`config.mk`:
```
export PLATFORM = ihp-sg13g2
export DESIGN_NAME = axi_lite_mem_bridge_v2_flat
export DESIGN_NICKNAME = d
export VERILOG_FILES = /design/src/rtl/axi_lite_pkg.sv /design/src/rtl/axi_lite_mem_bridge_v2_if.sv /design/src/rtl/axi_lite_hold_reg.sv /design/src/rtl/axi_lite_mem_bridge_v2.sv /design/src/flat_wrapper.sv
export SDC_FILE = /design/constraint.sdc
export NUM_CORES = 1
export LEC_CHECK = 0
export ABC_CLOCK_PERIOD_IN_PS = 1200
export BUFFER_PORTS_ARGS = -buffer_cell sg13g2_buf_4
export CORE_ASPECT_RATIO = 1.1
export CORE_MARGIN = 25
export CORE_UTILIZATION = 45
export CTS_BUF_LIST = sg13g2_buf_16
export DETAILED_ROUTE_END_ITERATION = 7
export GPL_TIMING_DRIVEN = 0
export PLACE_DENSITY_LB_ADDON = 0.1
export SYNTH_ARGS = -nofsm -noshare
export SYNTH_HDL_FRONTEND = slang
export SYNTH_HIERARCHICAL = 1
export SYNTH_SLANG_ARGS = --single-unit
```
`constraint.sdc`:
```
create_clock -name clk_i -period 1.2 [get_ports clk_i]
set_input_delay 0.06 -clock clk_i [delete_from_list [all_inputs] [get_ports clk_i]]
set_output_delay 0.06 -clock clk_i [all_outputs]
set_load 0.03 [all_outputs]
```
`src/rtl/axi_lite_pkg.sv`:
```
// Shared types for the AXI4-Lite to SRAM bridge: response codes and bridge FSM states.
package axi_lite_pkg;

    typedef enum logic [1:0] {
        OKAY   = 2'b00,
        EXOKAY = 2'b01,
        SLVERR = 2'b10,
        DECERR = 2'b11
    } resp_e;

    typedef enum logic [1:0] {
        IDLE,
        RD_WAIT,
        R_RESP,
        B_RESP
    } bridge_state_e;

endpackage

```
`src/rtl/axi_lite_mem_bridge_v2_if.sv`:
```
// AXI4-Lite channel bundle; port suffixes are named from the slave (bridge) side.
interface axi_lite_mem_bridge_v2_if #(
    parameter int unsigned AXI_AW = 16,
    parameter int unsigned AXI_DW = 32
);
    logic [AXI_AW-1:0]   aw_addr_i;
    logic                aw_valid_i;
    logic                aw_ready_o;
    logic [AXI_DW-1:0]   w_data_i;
    logic [AXI_DW/8-1:0] w_strb_i;
    logic                w_valid_i;
    logic                w_ready_o;
    logic [1:0]          b_resp_o;
    logic                b_valid_o;
    logic                b_ready_i;
    logic [AXI_AW-1:0]   ar_addr_i;
    logic                ar_valid_i;
    logic                ar_ready_o;
    logic [AXI_DW-1:0]   r_data_o;
    logic [1:0]          r_resp_o;
    logic                r_valid_o;
    logic                r_ready_i;

    modport slave (
        input  aw_addr_i, aw_valid_i, w_data_i, w_strb_i, w_valid_i, b_ready_i,
               ar_addr_i, ar_valid_i, r_ready_i,
        output aw_ready_o, w_ready_o, b_resp_o, b_valid_o, ar_ready_o,
               r_data_o, r_resp_o, r_valid_o
    );

    modport master (
        output aw_addr_i, aw_valid_i, w_data_i, w_strb_i, w_valid_i, b_ready_i,
               ar_addr_i, ar_valid_i, r_ready_i,
        input  aw_ready_o, w_ready_o, b_resp_o, b_valid_o, ar_ready_o,
               r_data_o, r_resp_o, r_valid_o
    );
endinterface

```
`src/rtl/axi_lite_hold_reg.sv`:
```
// One-entry valid/ready holding register; the consumer empties it with pop_i.
module axi_lite_hold_reg #(
    parameter int unsigned WIDTH = 8
) (
    input  logic             clk_i,
    input  logic             rst_ni,
    input  logic             valid_i,
    output logic             ready_o,
    input  logic [WIDTH-1:0] data_i,
    input  logic             pop_i,
    output logic             full_o,
    output logic [WIDTH-1:0] data_o
);
    logic             full_q, full_d;
    logic [WIDTH-1:0] data_q, data_d;

    always_comb begin
        full_d = full_q;
        data_d = data_q;
        if (pop_i) begin
            full_d = 1'b0;
        end
        if (valid_i && !full_q) begin
            full_d = 1'b1;
            data_d = data_i;
        end
    end

    always_ff @(posedge clk_i or negedge rst_ni) begin
        if (!rst_ni) begin
            full_q <= 1'b0;
            data_q <= '0;
        end else begin
            full_q <= full_d;
            data_q <= data_d;
        end
    end

    assign ready_o = !full_q;
    assign full_o  = full_q;
    assign data_o  = data_q;
endmodule

```
`src/rtl/axi_lite_mem_bridge_v2.sv`:
```
// AXI4-Lite slave to single-port SRAM bridge with fair read/write alternation,
// registered read data and DECERR bypass for out-of-range addresses.
//
// state   | meaning
// IDLE    | arbitrate held requests; issue memory access or error bypass
// RD_WAIT | count down read latency; capture rdata_i when the count is 1
// R_RESP  | present R beat until r_ready_i
// B_RESP  | present B beat until b_ready_i
module axi_lite_mem_bridge_v2
    import axi_lite_pkg::*;
#(
    parameter int unsigned       AXI_AW     = 16,
    parameter int unsigned       AXI_DW     = 32,
    parameter int unsigned       MEM_AW     = 16,
    parameter int unsigned       MEM_DW     = 32,
    parameter logic [MEM_AW-1:0] ADDR_MASK  = '0,
    parameter int unsigned       MEM_BYTES  = 32'h10000,
    parameter int unsigned       RD_LATENCY = 1
) (
    input  logic                    clk_i,
    input  logic                    rst_ni,
    axi_lite_mem_bridge_v2_if.slave axi,
    output logic                    req_o,
    output logic                    we_o,
    output logic [MEM_AW-1:0]       addr_o,
    output logic [MEM_DW-1:0]       wdata_o,
    output logic [MEM_DW/8-1:0]     be_o,
    input  logic [MEM_DW-1:0]       rdata_i
);
    if (AXI_DW != MEM_DW) begin : g_chk_dw
        $error("axi_lite_mem_bridge_v2: AXI_DW must equal MEM_DW");
    end
    if (MEM_AW < AXI_AW) begin : g_chk_aw
        $error("axi_lite_mem_bridge_v2: MEM_AW must be >= AXI_AW");
    end
    if (RD_LATENCY < 1 || RD_LATENCY > 4) begin : g_chk_lat
        $error("axi_lite_mem_bridge_v2: RD_LATENCY must be 1..4");
    end

    localparam int unsigned       OFF_BITS = $clog2(MEM_DW / 8);
    localparam logic [MEM_AW-1:0] OFF_MASK = MEM_AW'((1 << OFF_BITS) - 1);
    localparam logic [MEM_AW:0]   MEM_LIM  = (MEM_AW + 1)'(MEM_BYTES);

    logic                aw_full, w_full, ar_full, wr_grant, rd_grant;
    logic [AXI_AW-1:0]   aw_addr, ar_addr;
    logic [AXI_DW-1:0]   w_data;
    logic [AXI_DW/8-1:0] w_strb;
    logic [AXI_DW+AXI_DW/8-1:0] w_hold;
    logic [MEM_AW-1:0]   aw_mem, ar_mem;
    logic                aw_in_range, ar_in_range;

    axi_lite_hold_reg #(.WIDTH(AXI_AW)) u_aw_hold (
        .clk_i, .rst_ni, .valid_i(axi.aw_valid_i), .ready_o(axi.aw_ready_o),
        .data_i(axi.aw_addr_i), .pop_i(wr_grant), .full_o(aw_full), .data_o(aw_addr)
    );
    axi_lite_hold_reg #(.WIDTH(AXI_DW + AXI_DW/8)) u_w_hold (
        .clk_i, .rst_ni, .valid_i(axi.w_valid_i), .ready_o(axi.w_ready_o),
        .data_i({axi.w_strb_i, axi.w_data_i}), .pop_i(wr_grant), .full_o(w_full), .data_o(w_hold)
    );
    axi_lite_hold_reg #(.WIDTH(AXI_AW)) u_ar_hold (
        .clk_i, .rst_ni, .valid_i(axi.ar_valid_i), .ready_o(axi.ar_ready_o),
        .data_i(axi.ar_addr_i), .pop_i(rd_grant), .full_o(ar_full), .data_o(ar_addr)
    );

    assign {w_strb, w_data} = w_hold;

    // Range check uses the masked, word-aligned address actually driven to memory.
    assign aw_mem      = (MEM_AW'(aw_addr) & ~ADDR_MASK) & ~OFF_MASK;
    assign ar_mem      = (MEM_AW'(ar_addr) & ~ADDR_MASK) & ~OFF_MASK;
    assign aw_in_range = {1'b0, aw_mem} < MEM_LIM;
    assign ar_in_range = {1'b0, ar_mem} < MEM_LIM;

    bridge_state_e     state_q, state_d;
    logic              last_wr_q, last_wr_d;
    logic [2:0]        cnt_q, cnt_d;
    logic [AXI_DW-1:0] r_data_q, r_data_d;
    resp_e             r_resp_q, r_resp_d, b_resp_q, b_resp_d;

    always_comb begin
        state_d   = state_q;
        last_wr_d = last_wr_q;
        cnt_d     = cnt_q;
        r_data_d  = r_data_q;
        r_resp_d  = r_resp_q;
        b_resp_d  = b_resp_q;
        wr_grant  = 1'b0;
        rd_grant  = 1'b0;
        req_o     = 1'b0;
        we_o      = 1'b0;
        addr_o    = '0;
        wdata_o   = '0;
        be_o      = '0;
        unique case (state_q)
            IDLE: begin
                // last_wr only moves on contended grants, so lone grants never skew fairness.
                if (aw_full && w_full && ar_full) begin
                    rd_grant  = last_wr_q;
                    wr_grant  = !last_wr_q;
                    last_wr_d = !last_wr_q;
                end else begin
                    wr_grant = aw_full && w_full;
                    rd_grant = ar_full;
                end
                if (wr_grant) begin
                    state_d  = B_RESP;
                    b_resp_d = aw_in_range ? OKAY : DECERR;
                    if (aw_in_range && w_strb != '0) begin
                        req_o   = 1'b1;
                        we_o    = 1'b1;
                        addr_o  = aw_mem;
                        wdata_o = w_data;
                        be_o    = w_strb;
                    end
                end else if (rd_grant) begin
                    if (ar_in_range) begin
                        req_o    = 1'b1;
                        addr_o   = ar_mem;
                        cnt_d    = 3'(RD_LATENCY);
                        r_resp_d = OKAY;
                        state_d  = RD_WAIT;
                    end else begin
                        r_data_d = '0;
                        r_resp_d = DECERR;
                        state_d  = R_RESP;
                    end
                end
            end
            RD_WAIT: begin
                if (cnt_q == 3'd1) begin
                    r_data_d = rdata_i;
                    state_d  = R_RESP;
                end else begin
                    cnt_d = cnt_q - 3'd1;
                end
            end
            R_RESP: begin
                if (axi.r_ready_i) state_d = IDLE;
            end
            B_RESP: begin
                if (axi.b_ready_i) state_d = IDLE;
            end
            default: state_d = IDLE;
        endcase
    end

    always_ff @(posedge clk_i or negedge rst_ni) begin
        if (!rst_ni) begin
            state_q   <= IDLE;
            last_wr_q <= 1'b1;
            cnt_q     <= '0;
            r_data_q  <= '0;
            r_resp_q  <= OKAY;
            b_resp_q  <= OKAY;
        end else begin
            state_q   <= state_d;
            last_wr_q <= last_wr_d;
            cnt_q     <= cnt_d;
            r_data_q  <= r_data_d;
            r_resp_q  <= r_resp_d;
            b_resp_q  <= b_resp_d;
        end
    end

    assign axi.b_valid_o = (state_q == B_RESP);
    assign axi.b_resp_o  = b_resp_q;
    assign axi.r_valid_o = (state_q == R_RESP);
    assign axi.r_data_o  = r_data_q;
    assign axi.r_resp_o  = r_resp_q;
endmodule

```
`src/flat_wrapper.sv`:
```
// flat-port wrapper written by rule: the top's interface ports become plain ports
module axi_lite_mem_bridge_v2_flat import axi_lite_pkg::*;
#(
    parameter int unsigned       AXI_AW     = 16,
    parameter int unsigned       AXI_DW     = 32,
    parameter int unsigned       MEM_AW     = 16,
    parameter int unsigned       MEM_DW     = 32,
    parameter logic [MEM_AW-1:0] ADDR_MASK  = '0,
    parameter int unsigned       MEM_BYTES  = 32'h10000,
    parameter int unsigned       RD_LATENCY = 1
)
  (clk_i, rst_ni, req_o, we_o, addr_o, wdata_o, be_o, rdata_i, axi_aw_addr_i, axi_aw_valid_i, axi_w_data_i, axi_w_strb_i, axi_w_valid_i, axi_b_ready_i, axi_ar_addr_i, axi_ar_valid_i, axi_r_ready_i, axi_aw_ready_o, axi_w_ready_o, axi_b_resp_o, axi_b_valid_o, axi_ar_ready_o, axi_r_data_o, axi_r_resp_o, axi_r_valid_o);
  axi_lite_mem_bridge_v2_if #(.AXI_AW(AXI_AW), .AXI_DW(AXI_DW)) axi_i ();
  input  logic clk_i;
  input  logic rst_ni;
  output logic req_o;
  output logic we_o;
  output logic [MEM_AW-1:0] addr_o;
  output logic [MEM_DW-1:0] wdata_o;
  output logic [MEM_DW/8-1:0] be_o;
  input  logic [MEM_DW-1:0] rdata_i;
  input wire logic [$bits(axi_i.aw_addr_i)-1:0] axi_aw_addr_i;
  input wire logic [$bits(axi_i.aw_valid_i)-1:0] axi_aw_valid_i;
  input wire logic [$bits(axi_i.w_data_i)-1:0] axi_w_data_i;
  input wire logic [$bits(axi_i.w_strb_i)-1:0] axi_w_strb_i;
  input wire logic [$bits(axi_i.w_valid_i)-1:0] axi_w_valid_i;
  input wire logic [$bits(axi_i.b_ready_i)-1:0] axi_b_ready_i;
  input wire logic [$bits(axi_i.ar_addr_i)-1:0] axi_ar_addr_i;
  input wire logic [$bits(axi_i.ar_valid_i)-1:0] axi_ar_valid_i;
  input wire logic [$bits(axi_i.r_ready_i)-1:0] axi_r_ready_i;
  output wire logic [$bits(axi_i.aw_ready_o)-1:0] axi_aw_ready_o;
  output wire logic [$bits(axi_i.w_ready_o)-1:0] axi_w_ready_o;
  output wire logic [$bits(axi_i.b_resp_o)-1:0] axi_b_resp_o;
  output wire logic [$bits(axi_i.b_valid_o)-1:0] axi_b_valid_o;
  output wire logic [$bits(axi_i.ar_ready_o)-1:0] axi_ar_ready_o;
  output wire logic [$bits(axi_i.r_data_o)-1:0] axi_r_data_o;
  output wire logic [$bits(axi_i.r_resp_o)-1:0] axi_r_resp_o;
  output wire logic [$bits(axi_i.r_valid_o)-1:0] axi_r_valid_o;
  assign axi_i.aw_addr_i = axi_aw_addr_i;
  assign axi_i.aw_valid_i = axi_aw_valid_i;
  assign axi_i.w_data_i = axi_w_data_i;
  assign axi_i.w_strb_i = axi_w_strb_i;
  assign axi_i.w_valid_i = axi_w_valid_i;
  assign axi_i.b_ready_i = axi_b_ready_i;
  assign axi_i.ar_addr_i = axi_ar_addr_i;
  assign axi_i.ar_valid_i = axi_ar_valid_i;
  assign axi_i.r_ready_i = axi_r_ready_i;
  assign axi_aw_ready_o = axi_i.aw_ready_o;
  assign axi_w_ready_o = axi_i.w_ready_o;
  assign axi_b_resp_o = axi_i.b_resp_o;
  assign axi_b_valid_o = axi_i.b_valid_o;
  assign axi_ar_ready_o = axi_i.ar_ready_o;
  assign axi_r_data_o = axi_i.r_data_o;
  assign axi_r_resp_o = axi_i.r_resp_o;
  assign axi_r_valid_o = axi_i.r_valid_o;
  axi_lite_mem_bridge_v2 #(.AXI_AW(AXI_AW), .AXI_DW(AXI_DW), .MEM_AW(MEM_AW), .MEM_DW(MEM_DW), .ADDR_MASK(ADDR_MASK), .MEM_BYTES(MEM_BYTES), .RD_LATENCY(RD_LATENCY)) u_core (.clk_i(clk_i), .rst_ni(rst_ni), .axi(axi_i), .req_o(req_o), .we_o(we_o), .addr_o(addr_o), .wdata_o(wdata_o), .be_o(be_o), .rdata_i(rdata_i));
endmodule
```
* Word level (Yosys, flattened, before mapping) *
Cells that the tools add are included.
Widths: inputs -> output; s select.

storage, ports and cells
  output and inout port bits = 95
  word-level logic and storage cells = 78
  ROM bits = 0
  input bits = 107
  flip-flop bits (word level) = 109
  memory bits (writable) = 0
  memories kept = 0
  bits in latches = 0

operators by class
  shifts and indexed selects = 0
  muxes and demuxes = 37
  add/sub/neg operators = 1
  magnitude comparators = 0
  reductions and logical operators = 19
  equality and inequality tests = 11
  div/mod/pow operators = 0
  bitwise gates (word level) = 0
  $mul = 0

operators by type and width
  operator             number
  $mux 32              3
  $mux 16              4
  $mux 1               17
  $mux 4               3
  $mux 2               5
  $ne 2x2->1 const B   5
  $mux 3               3
  $pmux 2 s4           1
  $reduce_and 4->1     2
  $reduce_bool 2->1    4
  $pmux 3 s2           1
  $logic_and 1x1->1    5
  $eq 2x2->1 const B   2
  $logic_not 1->1      4
  $reduce_and 2->1     2
  $reduce_bool 4->1    1
  $eq 3x1->1 const B   1
  $ne 3x3->1 const B   1
  $sub 3x1->3 const B  1
  $eq 2x1->1 const B   1
  $logic_not 2->1      1
  $ne 2x1->1 const B   1

* Logic depth before layout (Yosys ltp) *
Gate-level depths: netlist (run 1).

  word-level depth = 7
  mapped depth = 7
  depth with buffers taken out = 5

* Hierarchy *
Netlist (run 1), hierarchy kept.

by module, submodules not included
  module                                     seq. area each (um^2)  area each (um^2)  times used  cells an instance
  axi_lite_mem_bridge_v2                     1861.6                 3739.4            1           209
  axi_lite_hold_reg at u_core.u_w_hold       1812.6                 2674.4            1           81
  axi_lite_hold_reg at u_core.u_ar_hold ...  832.8                  1241.0            2           39

* Least setup slack after synthesis (run 1) *
OpenSTA, ideal clock, no wires.

  kind = register to register
  start = reg u_core.state_q[1]
  end = reg u_core.r_data_q[0] (netlist: u_core/axi.r_data_o[0])
  arrival time = 1017 ps
  path buffers = 1
  library setup time = 122 ps
  cell stages (with the launch flop) = 5
  setup slack = 60 ps
  clock period less this slack = 1140 ps
  data required time = 1078 ps
  path through = dfrbpq_1 -> nand2b_2 -> nor4_2 -> buf_8 -> mux2_1

on the way
  word-level cells in the longest chain between the ends = 2

ends and longest elaborated chain
  item                               RTL line                       source
  from (decl)                        axi_lite_mem_bridge_v2.sv:73   bridge_state_e state_q, state_d;
  from (signal assigned)             axi_lite_mem_bridge_v2.sv:155  state_q <= state_d;
  $eq 2x1->1                         axi_lite_mem_bridge_v2.sv:93   unique case (state_q)
  $reduce_and 2->1 (no source line)  --
  to (signal assigned)               axi_lite_mem_bridge_v2.sv:158  r_data_q <= r_data_d;
  to (decl)                          axi_lite_mem_bridge_v2.sv:76   logic [AXI_DW-1:0] r_data_q, r_data_d;

No other way between the ends.
A chain may end at the register's enable or synchronous reset.

* Worst setup path after layout (run 1) *
  start = reg u_core.u_aw_hold.full_q (netlist: u_core/u_aw_hold/full_o)
  end = out addr_o[11]

on the way
  word-level cells in the longest chain between the ends = 7
  elaborated cells between the ends (all ways) = 9
  those cells by class = 7 x mux; 2 x reduce/logical

ends and longest elaborated chain
  item                    RTL line                                                     source
  from (decl)             axi_lite_hold_reg.sv:14                                      logic full_q, full_d;
  from (signal assigned)  axi_lite_hold_reg.sv:34                                      full_q <= full_d;
  $logic_and 1x1->1 (*)   axi_lite_mem_bridge_v2.sv:96, axi_lite_mem_bridge_v2.sv:101
  $logic_and 1x1->1       axi_lite_mem_bridge_v2.sv:96                                 if (aw_full && w_full && ar_full) begin
  $mux 1                  axi_lite_mem_bridge_v2.sv:96
  $mux 1                  axi_lite_mem_bridge_v2.sv:93
  $mux 16                 axi_lite_mem_bridge_v2.sv:114                                end else if (rd_grant) begin
  $mux 16 (*)             axi_lite_mem_bridge_v2.sv:104                                if (wr_grant) begin
  $mux 16 (*)             axi_lite_mem_bridge_v2.sv:93
  to (decl)               flat_wrapper.sv:18                                           output logic [MEM_AW-1:0] addr_o;

Mark *: on every way between the ends. The rest lies on a longest branch, timed or not. The select of a mux whose other input is x is not followed.

==> results by group, run 1 <==
Outcome
  • Outcome: finished with violations
  • Violated checks: max-fanout violations, negative setup slack

Critical path
  • Startpoint class of the critical path: flop
  • Crit path max fanout: 8
  • Classification of the worst setup path: flop to primary output
  • CP startpoint: u_core/u_aw_hold/full_o
  • Required time at the worst-slack endpoint: approximately 1.1 ns
  • Arrival time reported for the critical path endpoint: ~1.3 ns
  • Sort of element at the end of the critical path: primary output
  • Reg2reg start: u_core/state_q[0]

Global route
  • Antenna violations before repair: 0
  • First-pass GRT wire length: between 30000 and 40000 µm
  • Global routing usage summed across all routing layers: under 10%
  • Via count of the first global-routing pass: 3982
  • Maximum number of pins on one net before global-route repair: 17
  • Grt total ovfl: 0

CTS
  • CTS H-tree depth: 4
  • Clock Sinks: between 100 and 150
  • CTS tree: built
  • Deepest clock path buffer count: 2
  • Library cell used as clock root buffer: sg13g2_buf_16
  • Cts bufs inserted: 17
  • Clock latency of the later-clocked register in the worst-skew pair: roughly 0.22 ns
  • Clock-pin slew on the worst setup and hold paths: 0.03 ns

Placed design
  • Weighted congestion at the end of routability-driven global placement: between 0.5 and 0.6
  • Detailed placer's ending HPWL: 16600 µm
  • Number of placed instances with taps included: slightly below 600
  • Number of buffer cells added on primary ports: 191
  • Dpl cell area: between 0.01 and 0.015 mm²

Timing
  • Final-report setup violation count: 40
  • Pins Over Slew Limit: 0
  • Worst rel slew slack: 90.0%
  • Worst slew pin tran: roughly 0.25 ns
  • Worst Clk Skew: approximately 0.0069 ns
  • Number of max-fanout violations in the final report: 1
  • Maximum frequency from static timing analysis: ~760 MHz
  • Unrepaired setup endpoints after global routing: yes
  • Ratio of final minimum period to clock period: 109%
  • Final period demand of the worst path: 1.31 ns
  • Minimum setup slack in the final design: -0.108 ns
  • Count of final hold-check violations: 0

Pwr
  • Cell-internal power: approximately 0.013 W
  • Portion of total power attributed to the clock network: 16.9%
  • Pwr per Cell Area: approximately 1300 mW/mm²
  • Sequential fraction of design power: between 40% and 50%
  • Standby leakage power: between 400 and 500 nW
  • Combinational share of power: between 40% and 50%
  • Switch share: around 26%
  • Max VDD drop: roughly 23 mV
  • Switching power: approximately 0.0046 W

Die
  • DIE AREA: around 0.036 mm²
  • Initial standard-cell utilization of the core: 45.6%
  • Rows: 38
  • Core outline area: 0.0189 mm²
  • Tapcells: 0
  • Width of the die: approximately 180 µm
  • Number of top-level pins: slightly above 200
  • Die height: 195 µm

Flow run
  • Total of max-cap violations: 0

Drt
  • 1st-iter DRT viols: 249
  • Number of design rule violations left after detail routing: 0
  • Vias/cell: approximately 5.5
  • Remaining number of nets flagged by the antenna check after routing: 0
  • Iteration count of the initial detailed-routing pass: 4
  • Total vias in the final route: between 3000 and 4000
  • Final WL: between 20000 and 25000 µm
  • WL per Instance: about 32 µm

Min path
  • Worst hold path type: input port to flop
  • Worst Min Path Start: axi_w_data_i[10]

Final layout
  • Final cell count without fillers: about 650
  • Diode insertion count for antenna repair: 0
  • Final Util: a little over 70%
  • Commonest non-fill, non-tap cells in the layout: 161 x sg13g2_buf_4, 100 x sg13g2_dfrbpq_1, 77 x sg13g2_mux2_1
  • Net count reported at finish: between 700 and 800
  • Area delta synth->final: 57.5%
  • Fill cells: between 700 and 800
  • Most common cell after layout, fill and taps aside: sg13g2_buf_4
  • Ratio of cells with drive above 1 in the final layout: ~44%
  • Post-route design area: 0.0136 mm²

Synth
  • Synthesized netlist cell count: 360
  • Synth Warn #: 7
  • Average instance area after synthesis: between 20 and 25 µm²
  • Summed instance area of the synthesized netlist: around 0.0086 mm²
-- cell type report --
class / instances / area [µm²] / share of cell area [%]
sequential: 105 / 5150 / 37.9
tie: 6 / 43.5 / 0.321
clock buffer: 17 / 771 / 5.68
clock inverter: 7 / 38.1 / 0.281
inverter: 20 / 122 / 0.895
multi-input combinational: 206 / 2870 / 21.2
buffer: 26 / 619 / 4.56
timing repair buffer: 264 / 3960 / 29.2
-- timing repair --
action | 4_1_cts | 5_1_grt
hold endpoints to repair | 0 | 4
setup buffers | 29 | 10
endpoints found under the setup margin | 107 | 79
gates resized for setup | 83 | 27
hold buffers | 0 | 4
pin swaps | 8 | 13
-- critical path: stages (launching register included) --
cell	delay [ns]
sg13g2_dfrbpq_2	0.21
sg13g2_and2_2	0.13
sg13g2_nand4_1	0.13
sg13g2_buf_4	0.13
sg13g2_buf_8	0.08
sg13g2_buf_16	0.07
sg13g2_o21ai_1	0.13
sg13g2_buf_4	0.15
-- metal layers --
layer | GRT usage, % | wire length [µm] | part of all wire, %
Metal5 | 0 | 0 | 0
Metal4 | 0 | 208 | 0.99
Metal2 | 20.2 | 11600 | 55
Metal3 | 12.6 | 9250 | 44
-- worst paths after layout --
| path | end | slack [ns] | cells after the start |
|---|---|---|---|
| max in group asynchronous | u_core/axi.r_data_o[29] | 0.34 | 4 |
| worst max register to register | u_core/last_wr_q | -0.01 | 13 |
| min in group asynchronous | u_core/u_ar_hold/data_o[12] | 0.18 | 2 |
| worst min register to register | u_core/last_wr_q | 0.28 | 1 |
| worst max-delay path | addr_o[11] | -0.11 | 7 |
| worst min-delay path | u_core/u_w_hold/data_o[10] | 0.03 | 2 |
-- sequential cells by signal (all words and copies together) (netlist names) --
register,cells
u_core/state_q,2
u_core/axi.r_data_o,32
u_core/u_ar_hold/full_o,1
u_core/last_wr_q,1
u_core/cnt_q,3
u_core/u_w_hold/full_o,1
u_core/u_ar_hold/data_o,14
u_core/u_aw_hold/full_o,1
u_core/u_w_hold/data_o,36
u_core/u_aw_hold/data_o,14
-- stage by stage --
step	power, W	hold slack (ns)	TNS, ns	worst slack, ns
2_1_floorplan	0.0113	0.157	0	0.0603
3_3_place_gp	0.0135	0.254	-5.15	-0.102
3_5_place_dp	0.0137	0.255	-21.98	-0.349
4_1_cts	0.0178	0.00772	-4.04	-0.111
5_1_grt	0.0187	0.000361	-5.65	-0.160
6_report	0.0180	0.0341	-2.35	-0.108
-- power by group through the flow --
| stage | logic, W | clock network (W) | registers (W) |
|---|---|---|---|
| after floorplan | 0.00320 | 0 | 0.00805 |
| after detailed placement | 0.00598 | 0 | 0.00774 |
| after CTS | 0.00693 | 0.00309 | 0.00773 |
| final | 0.00720 | 0.00304 | 0.00773 |
| after global routing | 0.00761 | 0.00322 | 0.00788 |
| after global placement | 0.00576 | 0 | 0.00772 |
Note: power is estimated with default switching activity, not from simulation.
==> run 2, diff against run 1 <==
Settings changed: REMOVE_ABC_BUFFERS set to 1.
==> run 2 against run 1 <==
Net effect: the flow still finishes with violations (max-fanout violations, negative setup slack); fmax grew 0.77%; non-clock buffer count decreased by 27; count of clock-buffer cells in the layout did not move; wire length is 2.1% lower; combinational power shrank 9.9%; sequential share of layout area rose by 2.2 points; via count down 5.4%; first-iteration DRC count decreased by 44%; clock skew down 0.0038 ns; critical endpoint is now addr_o[8].
==> results by group, run 2 (synthesis gave the netlist of run 1 again) <==
Outcome
  • Outcome: finished with violations
  • Violated checks: max-fanout violations, negative setup slack

Critical path
  • Register-to-register setup slack: 0.11 ns (+0.12 ns)
  • Endpoint of the worst-slack reg-to-reg timing path: u_core/axi.r_data_o[12]
  • Reg2reg start: u_core/state_q[0]
  • Required time at the worst-slack endpoint: 1.14 ns (about the same)
  • Classification of the worst setup path: flop to primary output
  • CP startpoint: u_core/state_q[0]
  • Crit path max fanout: 4 (-4)
  • Sort of element at the end of the critical path: primary output
  • Arrival time reported for the critical path endpoint: 1.24 ns (about the same)
  • End of the critical path: addr_o[8]
  • Startpoint class of the critical path: flop
  • Depth of the worst register-to-register path: 7 (-6)

Placed design
  • Number of buffer cells added on primary ports: 191 (unchanged)
  • Detailed placer's ending HPWL: 16500 µm (-0.56%)
  • Weighted congestion at the end of routability-driven global placement: 0.588 (+0.44%)
  • Dpl cell area: 0.0113 mm² (-3.5%)

Flow run
  • Total of max-cap violations: 0 (unchanged)

Timing
  • Hold_ws: 0.0377 ns (+0.00357 ns)
  • Pins Over Slew Limit: 0 (unchanged)
  • Number of max-fanout violations in the final report: 1 (unchanged)
  • Minimum setup slack in the final design: -0.0979 ns (+0.0100 ns)
  • Unrepaired setup endpoints after global routing: yes
  • Final period demand of the worst path: 1.30 ns (-0.0100 ns)
  • Worst rel slew slack: 89.7% (-0.23 points)
  • Worst Clk Skew: 0.00302 ns (-0.00384 ns)
  • Ratio of final minimum period to clock period: 108% (-0.84 points)
  • Final-report setup violation count: 44 (+10%)
  • Count of final hold-check violations: 0 (unchanged)
  • Maximum frequency from static timing analysis: 770 MHz (+0.77%)
  • Sum Neg Setup Slack: -2.84 ns (-0.495 ns)
  • Worst slew pin tran: 0.258 ns (+0.00574 ns)

Global route
  • Routing usage on Metal2: 18.7% (-1.4 points)
  • Grt total ovfl: 0 (unchanged)
  • Metal4 routing resource usage after global routing: 0% (unchanged)
  • Routing usage on Metal3: 13.1% (+0.49 points)
  • Maximum number of pins on one net before global-route repair: 17 (unchanged)
  • Most utilized layer in the global route result: Metal2
  • Via count of the first global-routing pass: 3810 (-4.3%)
  • Global routing usage summed across all routing layers: 7.82% (-0.18 points)
  • First-pass GRT wire length: 30200 µm (-2.3%)
  • Antenna violations before repair: 0 (unchanged)

CTS
  • Clock-pin slew on the worst setup and hold paths: 0.03 ns (about the same)
  • Cts bufs inserted: 17 (unchanged)
  • Deepest clock path buffer count: 2 (unchanged)
  • CTS H-tree depth: 4 (unchanged)
  • Hold bufs inserted after CTS: 0 (unchanged)
  • Clock Sinks: 105 (unchanged)
  • Library cell used as clock root buffer: sg13g2_buf_16
  • CTS tree: built
  • Clock latency of the later-clocked register in the worst-skew pair: 0.21 ns (about the same)

Final layout
  • Diode insertion count for antenna repair: 0 (unchanged)
  • Flip-flop count of the largest register, all copies and words added: 36 (unchanged)
  • Area of combinational cells with multiple inputs: 0.00288 mm² (+0.19%)
  • Commonest non-fill, non-tap cells in the layout: 169 x sg13g2_buf_4, 98 x sg13g2_dfrbpq_1, 77 x sg13g2_mux2_1
  • Post-route design area: 0.0128 mm² (-5.4%)
  • Fill cells: 843 (+8.5%)
  • Net count reported at finish: 726 (-3.6%)
  • Footprint of the flip-flops and latches: 0.00516 mm² (about the same)
  • Area delta synth->final: 49.0%
  • Ratio of cells with drive above 1 in the final layout: 44.1% (-0.32 points)
  • Most common cell after layout, fill and taps aside: sg13g2_buf_4

Die
  • Initial standard-cell utilization of the core: 45.6% (unchanged)
  • Core outline area: 0.0189 mm² (unchanged)
  • Tapcells: 0 (unchanged)
  • Number of top-level pins: 202 (unchanged)
  • Die height: 195 µm (unchanged)
  • Rows: 38 (unchanged)
  • Width of the die: 182 µm (unchanged)
  • DIE AREA: 0.0355 mm² (unchanged)

Min path
  • Worst hold path type: input port to flop

Drt
  • Remaining number of nets flagged by the antenna check after routing: 0 (unchanged)
  • WL per Instance: 33.1 µm (+2.1%)
  • Vias/cell: 5.43 (-1.3%)
  • Number of design rule violations left after detail routing: 0 (unchanged)
  • Total vias in the final route: 3388 (-5.4%)
  • 1st-iter DRT viols: 140 (-44%)
  • Final WL: 20700 µm (-2.1%)
  • Iteration count of the initial detailed-routing pass: 4 (unchanged)

Pwr
  • Max VDD drop: 13.6 mV (-42%)
  • Pwr per Cell Area: 1350 mW/mm² (+1.7%)
  • Final Power: 0.0173 W (-3.8%)
  • Standby leakage power: 518 nW (+4.4%)
## run 2: changes by cell type in the layout (fill, tap and decap cells not counted), sizes merged
cell	before	now
buf	303	280
dlygate4sd3	4	0
## run 2: stage by stage
step	util, %	setup WS [ns]	cells
6_report	68.0	-0.0979	624
4_1_cts	67.0	-0.115	613
5_1_grt	68.0	-0.190	624
2_1_floorplan	-	-0.758	337
3_5_place_dp	59.7	-0.635	576
3_3_place_gp	57.9	-1.66	528
## run 2: cell type report
cell class              count  area share, %
repair buffers            263           29.9
inverters                  20          0.890
flip-flops and latches    105           40.1
tie cells                   6          0.339
multi-input cells         206           22.4
clock inverters             7          0.297
clock buffers              17           6.00
## run 2: how the worst min path moves through the flow
stage,startpoint,to,slack [ns],cells past startpoint
4_1_cts,axi_w_data_i[16],u_core/u_w_hold/data_o[16],0.01,2
5_1_grt,axi_w_data_i[16],u_core/u_w_hold/data_o[16],0.01,2
3_5_place_dp,axi_w_data_i[4],u_core/u_w_hold/data_o[4],0.25,2
6_report,axi_w_data_i[16],u_core/u_w_hold/data_o[16],0.04,2
2_1_floorplan,rst_ni,u_core/axi.r_data_o[0],0.16,0
3_3_place_gp,axi_w_data_i[22],u_core/u_w_hold/data_o[22],0.25,2
## run 2: worst max-delay path, cell delays in order, from the launching register on
cell and delay, ns:
sg13g2_dfrbpq_2 0.19, sg13g2_nor2_2 0.08, sg13g2_buf_8 0.09, sg13g2_nand4_1 0.13, sg13g2_buf_4 0.13, sg13g2_buf_16 0.08
sg13g2_buf_8 0.07, sg13g2_o21ai_1 0.11, sg13g2_buf_4 0.14
## run 2: layer usage
layer	vias to the layer above	routed length (µm)
Metal1	1831	-
Metal2	1538	10700
Metal3	19	9820
Metal4	0	160
Metal5	-	0
## run 2: where the power goes
group / total [W] / internal, W / switching (W)
combinational: 0.00649 / 0.00361 / 0.00288
clock: 0.00308 / 0.00206 / 0.00102
sequential: 0.00771 / 0.00711 / 0.000604
total: 0.0173 / 0.0128 / 0.00450
## run 2: repair_timing
item,CTS,global route
resized for setup,71,19
pin swaps,13,9
endpoints found under the setup margin,84,92
hold endpoints to repair,0,0
setup buffers,16,14
